`src/rtl/secuenciador_morse.sv`:
```
// Morse sequencer: drives an external 4-to-16 decoder, maps its one-hot output to a
// dot/dash pattern and keys it out with unit timing. Optional abort input: MORSE_ABORT_EN.
module secuenciador_morse #(
  parameter int UNIT_CYCLES = 5_000_000
) (
  input  logic        clk,
  input  logic        reset,
`ifdef MORSE_ABORT_EN
  input  logic        abortar,
`endif
  input  logic        inicio,
  input  logic [3:0]  codigo,
  output logic        listo,
  output logic [3:0]  deco_entrada,
  input  logic [15:0] deco_salida,
  output logic        tono,
  output logic        fin,
  output logic        error
);

  localparam int CW = $clog2(3 * UNIT_CYCLES + 1);
  localparam logic [CW-1:0] T_UNO  = CW'(UNIT_CYCLES - 1);
  localparam logic [CW-1:0] T_TRES = CW'(3 * UNIT_CYCLES - 1);

  typedef enum logic [2:0] {IDLE, DECODE, MARK, GAP, CHAR_GAP} estado_t;

  estado_t       estado;
  logic [CW-1:0] cnt;
  logic [4:0]    simbolos;
  logic [2:0]    restantes;
  logic [3:0]    indice;
  logic          es_onehot;
  logic [7:0]    patron_act;

  // {length, symbols left-aligned MSB first}; 1 = dash
  function automatic logic [7:0] patron(input logic [3:0] c);
    case (c)
      4'h0:    patron = {3'd5, 5'b11111};
      4'h1:    patron = {3'd5, 5'b01111};
      4'h2:    patron = {3'd5, 5'b00111};
      4'h3:    patron = {3'd5, 5'b00011};
      4'h4:    patron = {3'd5, 5'b00001};
      4'h5:    patron = {3'd5, 5'b00000};
      4'h6:    patron = {3'd5, 5'b10000};
      4'h7:    patron = {3'd5, 5'b11000};
      4'h8:    patron = {3'd5, 5'b11100};
      4'h9:    patron = {3'd5, 5'b11110};
      4'hA:    patron = {3'd2, 5'b01000};
      4'hB:    patron = {3'd4, 5'b10000};
      4'hC:    patron = {3'd4, 5'b10100};
      4'hD:    patron = {3'd3, 5'b10000};
      4'hE:    patron = {3'd1, 5'b00000};
      default: patron = {3'd4, 5'b00100};
    endcase
  endfunction

  // The symbol comes from the decoder's one-hot output, not from codigo
  always_comb begin
    indice = 4'd0;
    for (int i = 0; i < 16; i++)
      if (deco_salida[i]) indice = 4'(i);
    es_onehot  = (deco_salida != 16'd0) &&
                 ((deco_salida & (deco_salida - 16'd1)) == 16'd0);
    patron_act = patron(indice);
  end

  always_ff @(posedge clk) begin
    if (reset) begin
      estado       <= IDLE;
      listo        <= 1'b1;
      deco_entrada <= 4'd0;
      tono         <= 1'b0;
      fin          <= 1'b0;
      error        <= 1'b0;
    end else begin
      fin   <= 1'b0;
      error <= 1'b0;
`ifdef MORSE_ABORT_EN
      if (abortar && estado != IDLE) begin
        estado <= IDLE;
        listo  <= 1'b1;
        tono   <= 1'b0;
      end else
`endif
      begin
        case (estado)
          IDLE: begin
            if (inicio) begin
              deco_entrada <= codigo;
              listo        <= 1'b0;
              estado       <= DECODE;
            end
          end
          DECODE: begin
            if (!es_onehot) begin
              error  <= 1'b1;
              listo  <= 1'b1;
              estado <= IDLE;
            end else begin
              restantes <= patron_act[7:5];
              simbolos  <= patron_act[4:0];
              cnt       <= patron_act[4] ? T_TRES : T_UNO;
              tono      <= 1'b1;
              estado    <= MARK;
            end
          end
          MARK: begin
            if (cnt == '0) begin
              tono      <= 1'b0;
              simbolos  <= {simbolos[3:0], 1'b0};
              restantes <= restantes - 3'd1;
              if (restantes == 3'd1) begin
                cnt    <= T_TRES;
                estado <= CHAR_GAP;
              end else begin
                cnt    <= T_UNO;
                estado <= GAP;
              end
            end else begin
              cnt <= cnt - CW'(1);
            end
          end
          GAP: begin
            if (cnt == '0) begin
              cnt    <= simbolos[4] ? T_TRES : T_UNO;
              tono   <= 1'b1;
              estado <= MARK;
            end else begin
              cnt <= cnt - CW'(1);
            end
          end
          CHAR_GAP: begin
            if (cnt == '0) begin
              fin    <= 1'b1;
              listo  <= 1'b1;
              estado <= IDLE;
            end else begin
              cnt <= cnt - CW'(1);
            end
          end
          default: begin
            listo  <= 1'b1;
            tono   <= 1'b0;
            estado <= IDLE;
          end
        endcase
      end
    end
  end

endmodule
```
`config.mk`:
```
export PLATFORM = asap7
export DESIGN_NAME = secuenciador_morse
export DESIGN_NICKNAME = d
export VERILOG_FILES = /design/src/rtl/secuenciador_morse.sv
export SDC_FILE = /design/constraint.sdc
export NUM_CORES = 1
export LEC_CHECK = 0
export BUFFER_PORTS_ARGS = -buffer_cell BUFx4_ASAP7_75t_R
export CAP_MARGIN = 0
export CELL_PAD_IN_SITES_DETAIL_PLACEMENT = 1
export CELL_PAD_IN_SITES_GLOBAL_PLACEMENT = 1
export CORE_ASPECT_RATIO = 0.7
export CORE_UTILIZATION = 40
export CORNER = WC
export DETAILED_ROUTE_END_ITERATION = 10
export PLACE_DENSITY_LB_ADDON = 0.1
export RECOVER_POWER = 50
export SYNTH_ARGS = -nofsm -noshare
export SYNTH_HDL_FRONTEND = slang
export SYNTH_SLANG_ARGS = --single-unit
```
`constraint.sdc`:
```
# times in ps, capacitances in fF
create_clock -name clk -period 600 [get_ports clk]
set_clock_uncertainty 20 [all_clocks]
set_input_delay 60 -clock clk [delete_from_list [all_inputs] [get_ports clk]]
set_output_delay 60 -clock clk [all_outputs]
set_load 1 [all_outputs]
```
==> results of run 1 <==
## area by class of cell
class | instances | area, sq um
Sequential cell | 43 | 12.5
Fill cell | 802 | 56.5
Clock inverter | 1 | 0.0729
Inverter | 47 | 2.07
Tap cell | 64 | 1.87
Timing Repair Buffer | 81 | 6.95
Multi-Input combinational cell | 282 | 29.1
Clock buffer | 6 | 0.583
## registers in the layout (all words and copies together) (netlist names)
register	count
cnt	24
deco_entrada	4
error	1
estado	3
fin	1
listo	1
restantes	3
simbolos	5
tono	1
## report_power, final
group,total (mW),switching [mW],internal (mW)
Sequential,0.0820,0.00523,0.0766
Combinational,0.0429,0.0191,0.0232
Clock,0.0346,0.0210,0.0136
Total,0.160,0.0453,0.113
## what timing repair did
item,in CTS,in global routing
endpoints found under the setup margin,0,9
hold endpoints to repair,3,0
gates resized for setup,0,1
setup buffers,0,2
hold buffers,1,0
## metrics by stage
stage | worst slack (ps) | instance area [sq um] | power [mW] | hold WS [ps] | utilization
2_1_floorplan | 0.134 | 45.7 | 0.116 | 53.8 | -
3_3_place_gp | -0.329 | 52.4 | 0.127 | 57.8 | 0.478
3_5_place_dp | -9.29 | 52.4 | 0.127 | 58.0 | 0.478
4_1_cts | 1.51 | 53.1 | 0.160 | 9.41 | 0.484
5_1_grt | 3.74 | 53.2 | 0.165 | 9.33 | 0.485
6_report | 23.4 | 53.2 | 0.160 | 11.9 | 0.485
## metal layers
metal,global-route usage,vias to the layer above,part of all wire
M4,0.0213,16,0.080
M3,0.135,157,0.42
M6,0,0,0
M1,-,1544,-
M5,0.0162,0,0.018
M7,0,-,0
M2,0.215,2079,0.48
## logic make-up after synthesis
| group | count (synthesis) | share of synthesized area |
|---|---|---|
| and+or+nand+nor | 158 | 0.321 |
| AOI/OAI and AO/OA | 119 | 0.296 |
| DFF | 43 | 0.276 |
| xor gates and xnor gates | 5 | 0.0176 |
| buffers and inverters | 71 | 0.0889 |
## layout by cell type, fill, tap and decap left out, types with 2 or more instances in the layout
cell type	netlist	final
AND2x2	20	20
BUFx6f	3	2
AO22x1	3	3
AOI21x1	8	8
BUFx2	20	48
AND4x2	0	3
AND3x1	23	23
OA21x2	28	28
NAND2x1	24	24
AO21x1	34	34
OR4x1	13	13
AO31x2	2	2
OR3x1	30	30
OR5x1	3	3
DFFHQNx1	43	43
XNOR2x2	5	5
OA33x2	3	3
AOI221x1	3	3
OAI21x1	12	12
AND5x1	4	3
OR2x2	12	12
BUFx4	0	35
OA211x2	11	11
NOR2x1	13	13
OA22x2	3	3
AND4x1	13	10
INVx1	47	46
BUFx3	1	2
AOI22x1	3	3
AO32x1	5	5
## worst reg2reg max path, stage delays in order (launching register included)
cell and delay (ps):
DFFHQNx1 92, AND4x2 68, AND4x2 75, AND5x2 66
BUFx2 48, OR3x1 45, NAND2x1 28, OR2x2 46
OR3x1 49, AOI21x1 19
## path summary, 6_finish.rpt
path                              start                      to  slack [ps]  cells after the start
setup reg to reg   cnt[3]$_SDFFCE_PN1P_  estado[2]$_SDFFE_PP0P_          23                      9
setup / recovery   cnt[3]$_SDFFCE_PN1P_  estado[2]$_SDFFE_PP0P_          23                      9
hold reg to reg   cnt[22]$_SDFFCE_PN1P_   cnt[22]$_SDFFCE_PN1P_          58                      1
hold / removal                    reset       tono$_SDFFE_PP0P_          12                      3
## synth_stat cells, drive strengths merged
master and number:
AND2 21, AND3 23, AND4 13, AND5 4
AO21 34, AO22 3, AO221 1, AO222 1
AO31 2, AO32 5, AOI21 8, AOI211 1
AOI22 3, AOI221 3, BUF 24, DFFHQN 43
INV 47, NAND2 24, NAND3 1, NOR2 13
NOR3 1, OA21 28, OA211 11, OA22 3
OA33 3, OAI21 12, OAI22 1, OR2 12
OR3 30, OR4 13, OR5 3, XNOR2 5
==> summary.md, run 1 <==
| Metric | Value |
|---|---|
| Slew Viols, Final | `0` |
| Worst-Margin Slew | `123 ps` |
| Routed wl M4 | `82 um` |
| FF+latch count, synth | `43` |
| Crit-path cells | `AND4x2 -> AND4x2 -> AND5x2 -> BUFx2 -> OR3x1 -> NAND2x1 -> OR2x2 -> OR3x1 -> AOI21x1` |
| CTS H-tree lvls | `2` |
| Power Density | `3000 mW/mm^2` |
| Setup violations, final | `0` |
| Endpoints failing hold | `0` |
| Post-Syn Instances | `396` |
| Synth Area per Inst | `0.115 sq um` |
| Port bufs | `30` |
| Routed vias | `3796` |
| Worst Setup End Kind | `flop` |
| Worst skew pair latency | `82 ps` |
| Crit path max-delay family | `simple AND/OR/NAND/NOR gates` |
| Total gr overflow | `0` |
| Ports | `31` |
| Slew headroom | `0.616` |
| Number of antenna diodes | `0` |
| Global placement routability congestion | `0.542` |
| Peak supply drop | `0.000903 V` |
| Final Cycle Share | `0.961` |
| M2 wire length | `492 um` |
| Row Count | `32` |
| Layout Cells excl Fill | `524` |
| Worst EP arrival | `617 ps` |
| Initial Util | `0.414` |
| Unrepaired setup endpoints after global routing | `no` |
| Root buffer cell | `BUFx4` |
| Startpoint types | `flop` |
| Drt total wl | `1030 um` |
| Synth cell types | `35` |
| Full die area | `161 sq um` |
| Hold Crit Class | `in -> reg` |
| Setup CP Type | `reg -> reg` |
| CTS tree | `built` |
| Synth area leaders | `DFFHQNx1 (28%), AO21x1 (6.5%), OA21x2 (6.3%)` |
| Leakage power | `691 nW` |
| 1st-iter DRT viols | `97` |
| Routed Antenna Nets | `0` |
| Status | `completed` |
| YS warnings | `1` |
| Die height | `10.9 um` |
| Top cell type by total area after synthesis | `DFFHQNx1` |
| Fin Setup TNS | `0 ps` |
| WL M3 | `434 um` |
| Number of global-route vias before repair | `3504` |
| Pre-antenna DRT Iters | `3` |
| Max Cap Viol | `0` |
| Area of the core | `110 sq um` |
| Worst Path Buf+Inv | `1` |
| Wire length per cell | `1.96 um` |
| Post-DR vias/cell | `7.24` |
| CP required | `641 ps` |
| Share of layout cells above drive strength 1 | `0.389` |
| Area delta synth->final | `17.0%` |
| Fmax | `1.73 GHz` |
| Final HPWL from detailed placement | `827 um` |
| Clock Path Buffers | `2` |
| Post-synth top area share | `0.276` |
| Worst-path maximum fanout | `7` |
| Seq/Total Area, Yosys | `0.276` |
| Total GRT Usage | `0.0790` |
| Clk slew on worst S/H paths | `37 ps` |
| Nets@finish | `483` |
| Remaining DRCs | `0` |
| Crit path time final | `577 ps` |
| Sink Count | `43` |
| Mapped Area | `45.4 sq um` |
| First-pass GRT wire length | `1670 um` |
| Post-Place Cells | `514` |
| Slowest stage delay, CP | `92 ps` |
| Largest net degree at the start of global routing | `13` |
| Chip Width | `14.7 um` |
| Syn nets | `419` |
| Slowest cell on crit path | `DFFHQNx1` |
| Total CTS buffers | `5` |
Note: power is estimated with default switching activity, not from simulation.
==> inputs of run 2 (changes only) <==
CAP_MARGIN = 20   (was 0)
CORE_ASPECT_RATIO = 1.2   (was 0.7)
clock period = 610 ps   (was 600 ps; I/O delays follow)
==> summary.md, run 2 (synthesized netlist as in run 1, its figures left out) <==
| Metric | Value |
|---|---|
| Commonest cells after routing, fill and taps aside | `INVx1 (46), BUFx2 (45), DFFHQNx1 (43)` |
| Crit-path cells | `AND4x2 -> AND4x2 -> AND5x2 -> OA22x2 -> OAI21x1 -> BUFx2 -> AND2x2 -> XNOR2x2 -> AND2x2` |
| Max Cap Viol | `0` |
| Number of antenna diodes | `0` |
| Status | `completed` |
| CP required | `654 ps` |
| Root buffer cell | `BUFx4` |
| Worst-path maximum fanout | `7` |
| Drt total wl | `1020 um` |
| Routed Antenna Nets | `0` |
| HP Start | `reset` |
| Largest net degree at the start of global routing | `14` |
| Setup violations, final | `0` |
| Clk slew on worst S/H paths | `40 ps` |
| Global placement routability congestion | `0.544` |
| Crit path max-delay family | `simple AND/OR/NAND/NOR gates` |
| Largest registers | `cnt x24, simbolos x5, deco_entrada x4` |
| Total GRT Usage | `0.0825` |
| CTS tree | `built` |
| Fmax | `1.70 GHz` |
| Routed vias | `3685` |
| Sink Count | `43` |
| Final Cycle Share | `0.965` |
| CP startpoint | `cnt[2]$_SDFFCE_PN1P_` |
| Port bufs | `30` |
| Peak supply drop | `0.00122 V` |
| R2r worst-path depth | `9` |
| Area of the core | `110 sq um` |
| Crit path time final | `589 ps` |
| Worst Setup End Kind | `flop` |
| Hold Crit Class | `in -> reg` |
| Share of layout cells above drive strength 1 | `0.379` |
| Max reg flops | `24` |
| Area of the multi-input gates | `29.1 sq um` |
| Total gr overflow | `0` |
| Power Density | `3050 mW/mm^2` |
| Worst skew pair latency | `83 ps` |
| Worst Path Buf+Inv | `1` |
| Endpoints failing hold | `0` |
| Unrepaired setup endpoints after global routing | `no` |
| Wire length per cell | `1.90 um` |
| Clock Path Buffers | `2` |
| Leakage power | `679 nW` |
| Slowest cell on crit path | `DFFHQNx1` |
| Most common cell after layout, fill and taps aside | `INVx1` |
| First-pass GRT wire length | `1710 um` |
| Critical path depth in cells | `9` |
| Worst r2r dst | `cnt[12]$_SDFFCE_PN0P_` |
| Nets@finish | `477` |
| Post-CTS Setup Repair Bufs | `0` |
| Number of global-route vias before repair | `3656` |
| Sequential cell area | `12.5 sq um` |
| 1st-iter DRT viols | `75` |
| Initial Util | `0.415` |
| Total CTS buffers | `5` |
| Reg with most FFs | `cnt` |
| Area delta synth->final | `17.3%` |
| CTS H-tree lvls | `2` |
| Startpoint types | `flop` |
| Slowest stage delay, CP | `97 ps` |
| Slew headroom | `0.436` |
| Row Count | `42` |
| Full die area | `160 sq um` |
| Design area | `53.3 sq um` |
| Final HPWL from detailed placement | `844 um` |
| Remaining DRCs | `0` |
| Worst-Margin Slew | `181 ps` |
| Slew Viols, Final | `0` |
| Layout Cells excl Fill | `538` |
| Worst EP arrival | `633 ps` |
| Dpl cell area | `52.4 sq um` |
| Post-Place Cells | `530` |
| Ports | `31` |
| Setup CP Type | `reg -> reg` |
| Worst Setup EP | `cnt[12]$_SDFFCE_PN0P_` |
| Worst reg2reg setup slack | `21 ps` |
| Pre-antenna DRT Iters | `2` |
| Post-DR vias/cell | `6.85` |
| Fillers | `786` |
| Die height | `13.7 um` |
| Origin of the critical flop-to-flop path | `cnt[2]$_SDFFCE_PN1P_` |
| Chip Width | `11.7 um` |
## run 2: changes by cell type in the layout (fill, tap and decap cells not counted)
cell    delta
BUFx6f     -2
BUFx2      -3
BUFx10     +1
INVx3      -1
AND4x2     -1
BUFx4f     +1
AND4x1     +1
BUFx3      -2
## run 2: report_power, final
| part | switching, mW | total [mW] | internal [mW] |
|---|---|---|---|
| Combinational | 0.0188 | 0.0418 | 0.0225 |
| Clock | 0.0208 | 0.0401 | 0.0193 |
| Sequential | 0.00509 | 0.0806 | 0.0754 |
## run 2: repair_timing
| action | in CTS | in global routing |
|---|---|---|
| hold endpoints to repair | 3 | 0 |
| gates resized for setup | 0 | 2 |
| endpoints found under the setup margin | 0 | 3 |
| hold buffers | 1 | 0 |
## run 2: worst min-delay path by stage
stage,endpoint,slack (ps),cells after the start
global placement,cnt[22]$_SDFFCE_PN1P_,57,1
global route,estado[2]$_SDFFE_PP0P_,9,3
CTS,estado[2]$_SDFFE_PP0P_,8,3
finish,estado[2]$_SDFFE_PP0P_,10,3
floorplan,cnt[22]$_SDFFCE_PN1P_,54,1
detailed placement,cnt[22]$_SDFFCE_PN1P_,58,1
## run 2: layout make-up
| class | instances | area share |
|---|---|---|
| Clock buffer | 7 | 0.0156 |
| Multi-Input combinational cell | 282 | 0.545 |
| Sequential cell | 43 | 0.235 |
| Timing Repair Buffer | 75 | 0.119 |
| Inverter | 47 | 0.0388 |
| Tap cell | 84 | 0.0460 |
## run 2: stage by stage
stage | util | total power [mW] | TNS (ps) | hold slack [ps] | setup slack (ps)
4_1_cts | 0.486 | 0.163 | 0 | 8.16 | 13.3
3_5_place_dp | 0.478 | 0.125 | -84.9 | 58.1 | -12.0
6_report | 0.486 | 0.162 | 0 | 10.1 | 21.3
5_1_grt | 0.486 | 0.168 | 0 | 9.09 | 6.52
2_1_floorplan | - | 0.114 | 0 | 53.8 | 0.490
3_3_place_gp | 0.478 | 0.124 | -8.86 | 57.1 | -5.05
## run 2: tightest hold or removal path, stage by stage
cell     delay (ps)
BUFx2            19
BUFx4            42
AOI21x1          16
## run 2: layer usage
layer,share of wire,wire [um],vias to the layer above,global-route usage
M1,-,-,1532,-
M2,0.37,376,2031,0.155
M3,0.58,593,101,0.201
M4,0.033,34,21,0.0163
M5,0.019,19,0,0.0216
M6,0,0,0,0
M7,0,0,-,0
==> inputs of run 3 (changes only) <==
BUFFER_PORTS_ARGS = default   (was -buffer_cell BUFx4_ASAP7_75t_R)
DONT_BUFFER_PORTS = 1   (was default)
PLACE_DENSITY = 0.75   (was default)
PLACE_DENSITY_LB_ADDON = default   (was 0.1)
==> summary.md, run 3 (synthesized netlist as in run 1, its figures left out) <==
| Metric | Value |
|---|---|
| Share of layout cells above drive strength 1 | `0.317` |
| CTS H-tree lvls | `2` |
| Fin Setup TNS | `0 ps` |
| Port bufs | `0` |
| Dpl cell area | `47.8 sq um` |
| Routed Antenna Nets | `0` |
| Slew Viols, Final | `0` |
| Total GRT Usage | `0.0814` |
| Endpoints failing hold | `0` |
| Fmax | `1.74 GHz` |
| Commonest cells after routing, fill and taps aside | `INVx1 (47), DFFHQNx1 (43), BUFx2 (35)` |
| Global placement routability congestion | `0.545` |
| Drt total wl | `1040 um` |
| Unrepaired setup endpoints after global routing | `no` |
| Crit path time final | `575 ps` |
| CP required | `654 ps` |
| Slew headroom | `0.419` |
| Status | `completed` |
| Largest registers | `cnt x24, simbolos x5, deco_entrada x4` |
| Max reg flops | `24` |
| Total gr overflow | `0` |
| Die height | `13.7 um` |
| Worst EP arrival | `619 ps` |
| CTS tree | `built` |
| Final Cycle Share | `0.943` |
| Remaining DRCs | `0` |
| Setup CP Type | `reg -> reg` |
| Number of global-route vias before repair | `3595` |
| 1st-iter DRT viols | `78` |
| Final setup margin | `34.9 ps` |
| Largest net degree at the start of global routing | `18` |
| Total power | `0.164 mW` |
| Worst skew pair latency | `85 ps` |
| Max Cap Viol | `0` |
| Ports | `31` |
| Power Density | `3290 mW/mm^2` |
| Worst-path maximum fanout | `17` |
| Sink Count | `43` |
| Reg with most FFs | `cnt` |
| Setup WS pre-CTS | `10.5 ps` |
| Total CTS buffers | `5` |
| Area delta synth->final | `9.78%` |
| Chip Width | `11.7 um` |
| Post-DR vias/cell | `7.24` |
| First-pass GRT wire length | `1680 um` |
| Hold Crit Class | `in -> reg` |
| Wire length per cell | `2.08 um` |
| Sequential Power Share | `0.490` |
| Post-layout util | `0.455` |
| Pre-antenna DRT Iters | `3` |
| Clock Path Buffers | `2` |
| Root buffer cell | `BUFx4` |
| Routed vias | `3621` |
| Final HPWL from detailed placement | `799 um` |
| Row Count | `42` |
| Sw frac | `0.268` |
| Initial Util | `0.415` |
| Full die area | `160 sq um` |
| Nets@finish | `438` |
| Clock share of power | `0.297` |
| Area of the core | `110 sq um` |
| Gate power share | `0.213` |
| Setup violations, final | `0` |
| Peak supply drop | `0.00133 V` |
| Leakage power | `611 nW` |
| Startpoint types | `flop` |
| Design area | `49.9 sq um` |
| Internal power | `0.119 mW` |
| Clk slew on worst S/H paths | `41 ps` |
| P_sw | `0.0440 mW` |
| Worst-Margin Slew | `186 ps` |
| Number of antenna diodes | `0` |
| Worst Setup End Kind | `flop` |
| Most common cell after layout, fill and taps aside | `INVx1` |
## run 3: power groups by stage
stage	clock [mW]	sequential, mW	combinational (mW)
finish	0.0487	0.0804	0.0350
global route	0.0511	0.0809	0.0369
CTS	0.0494	0.0804	0.0347
floorplan	0	0.0824	0.0318
global placement	0	0.0830	0.0329
detailed placement	0	0.0831	0.0335
## run 3: worst paths after layout
path | from | to | slack, ps | cells after the start
setup / recovery | cnt[2]$_SDFFCE_PN1P_ | cnt[12]$_SDFFCE_PN0P_ | 35 | 9
hold / removal | inicio | listo$_SDFFE_PP1P_ | 7 | 3
setup reg to reg | cnt[2]$_SDFFCE_PN1P_ | cnt[12]$_SDFFCE_PN0P_ | 35 | 9
hold reg to reg | cnt[22]$_SDFFCE_PN1P_ | cnt[22]$_SDFFCE_PN1P_ | 57 | 1
## run 3: stage by stage
step                      hold WS (ps)  cells
final                             6.74    500
after global routing              4.37    500
after CTS                        0.828    494
after detailed placement          34.1    478
after global placement            34.3    478
after floorplan                   53.8    396
## run 3: final cells by class
type	instances	area (sq um)
fill	759	59.7
multi-input combinational	282	29.1
sequential	43	12.5
timing repair buffer	36	2.70
tap	84	2.45
inverter	47	2.06
clock buffer	6	0.948
clock inverter	2	0.146
## run 3: what timing repair did
item,CTS,global route
hold endpoints to repair,11,4
setup buffers,0,2
setup endpoints to repair,0,2
hold buffers,8,4
gates resized for setup,0,0
## run 3: worst max-delay path: stages, from the launching register on
cell and delay [ps]:
DFFHQNx1 98, AND4x1 57, AND4x2 71, AND5x2 73
OA22x2 50, OAI21x1 29, BUFx6f 43, AND2x2 38
XNOR2x2 42, AND2x2 30
## run 3: metal layers
metal	share of wire	global-route usage	up-vias	routed length [um]
M7	0	0	-	0
M6	0	0	0	0
M5	0.022	0.0242	0	23
M4	0.057	0.0193	21	59
M3	0.57	0.197	121	596
M2	0.34	0.149	2024	358
M1	-	-	1455	-
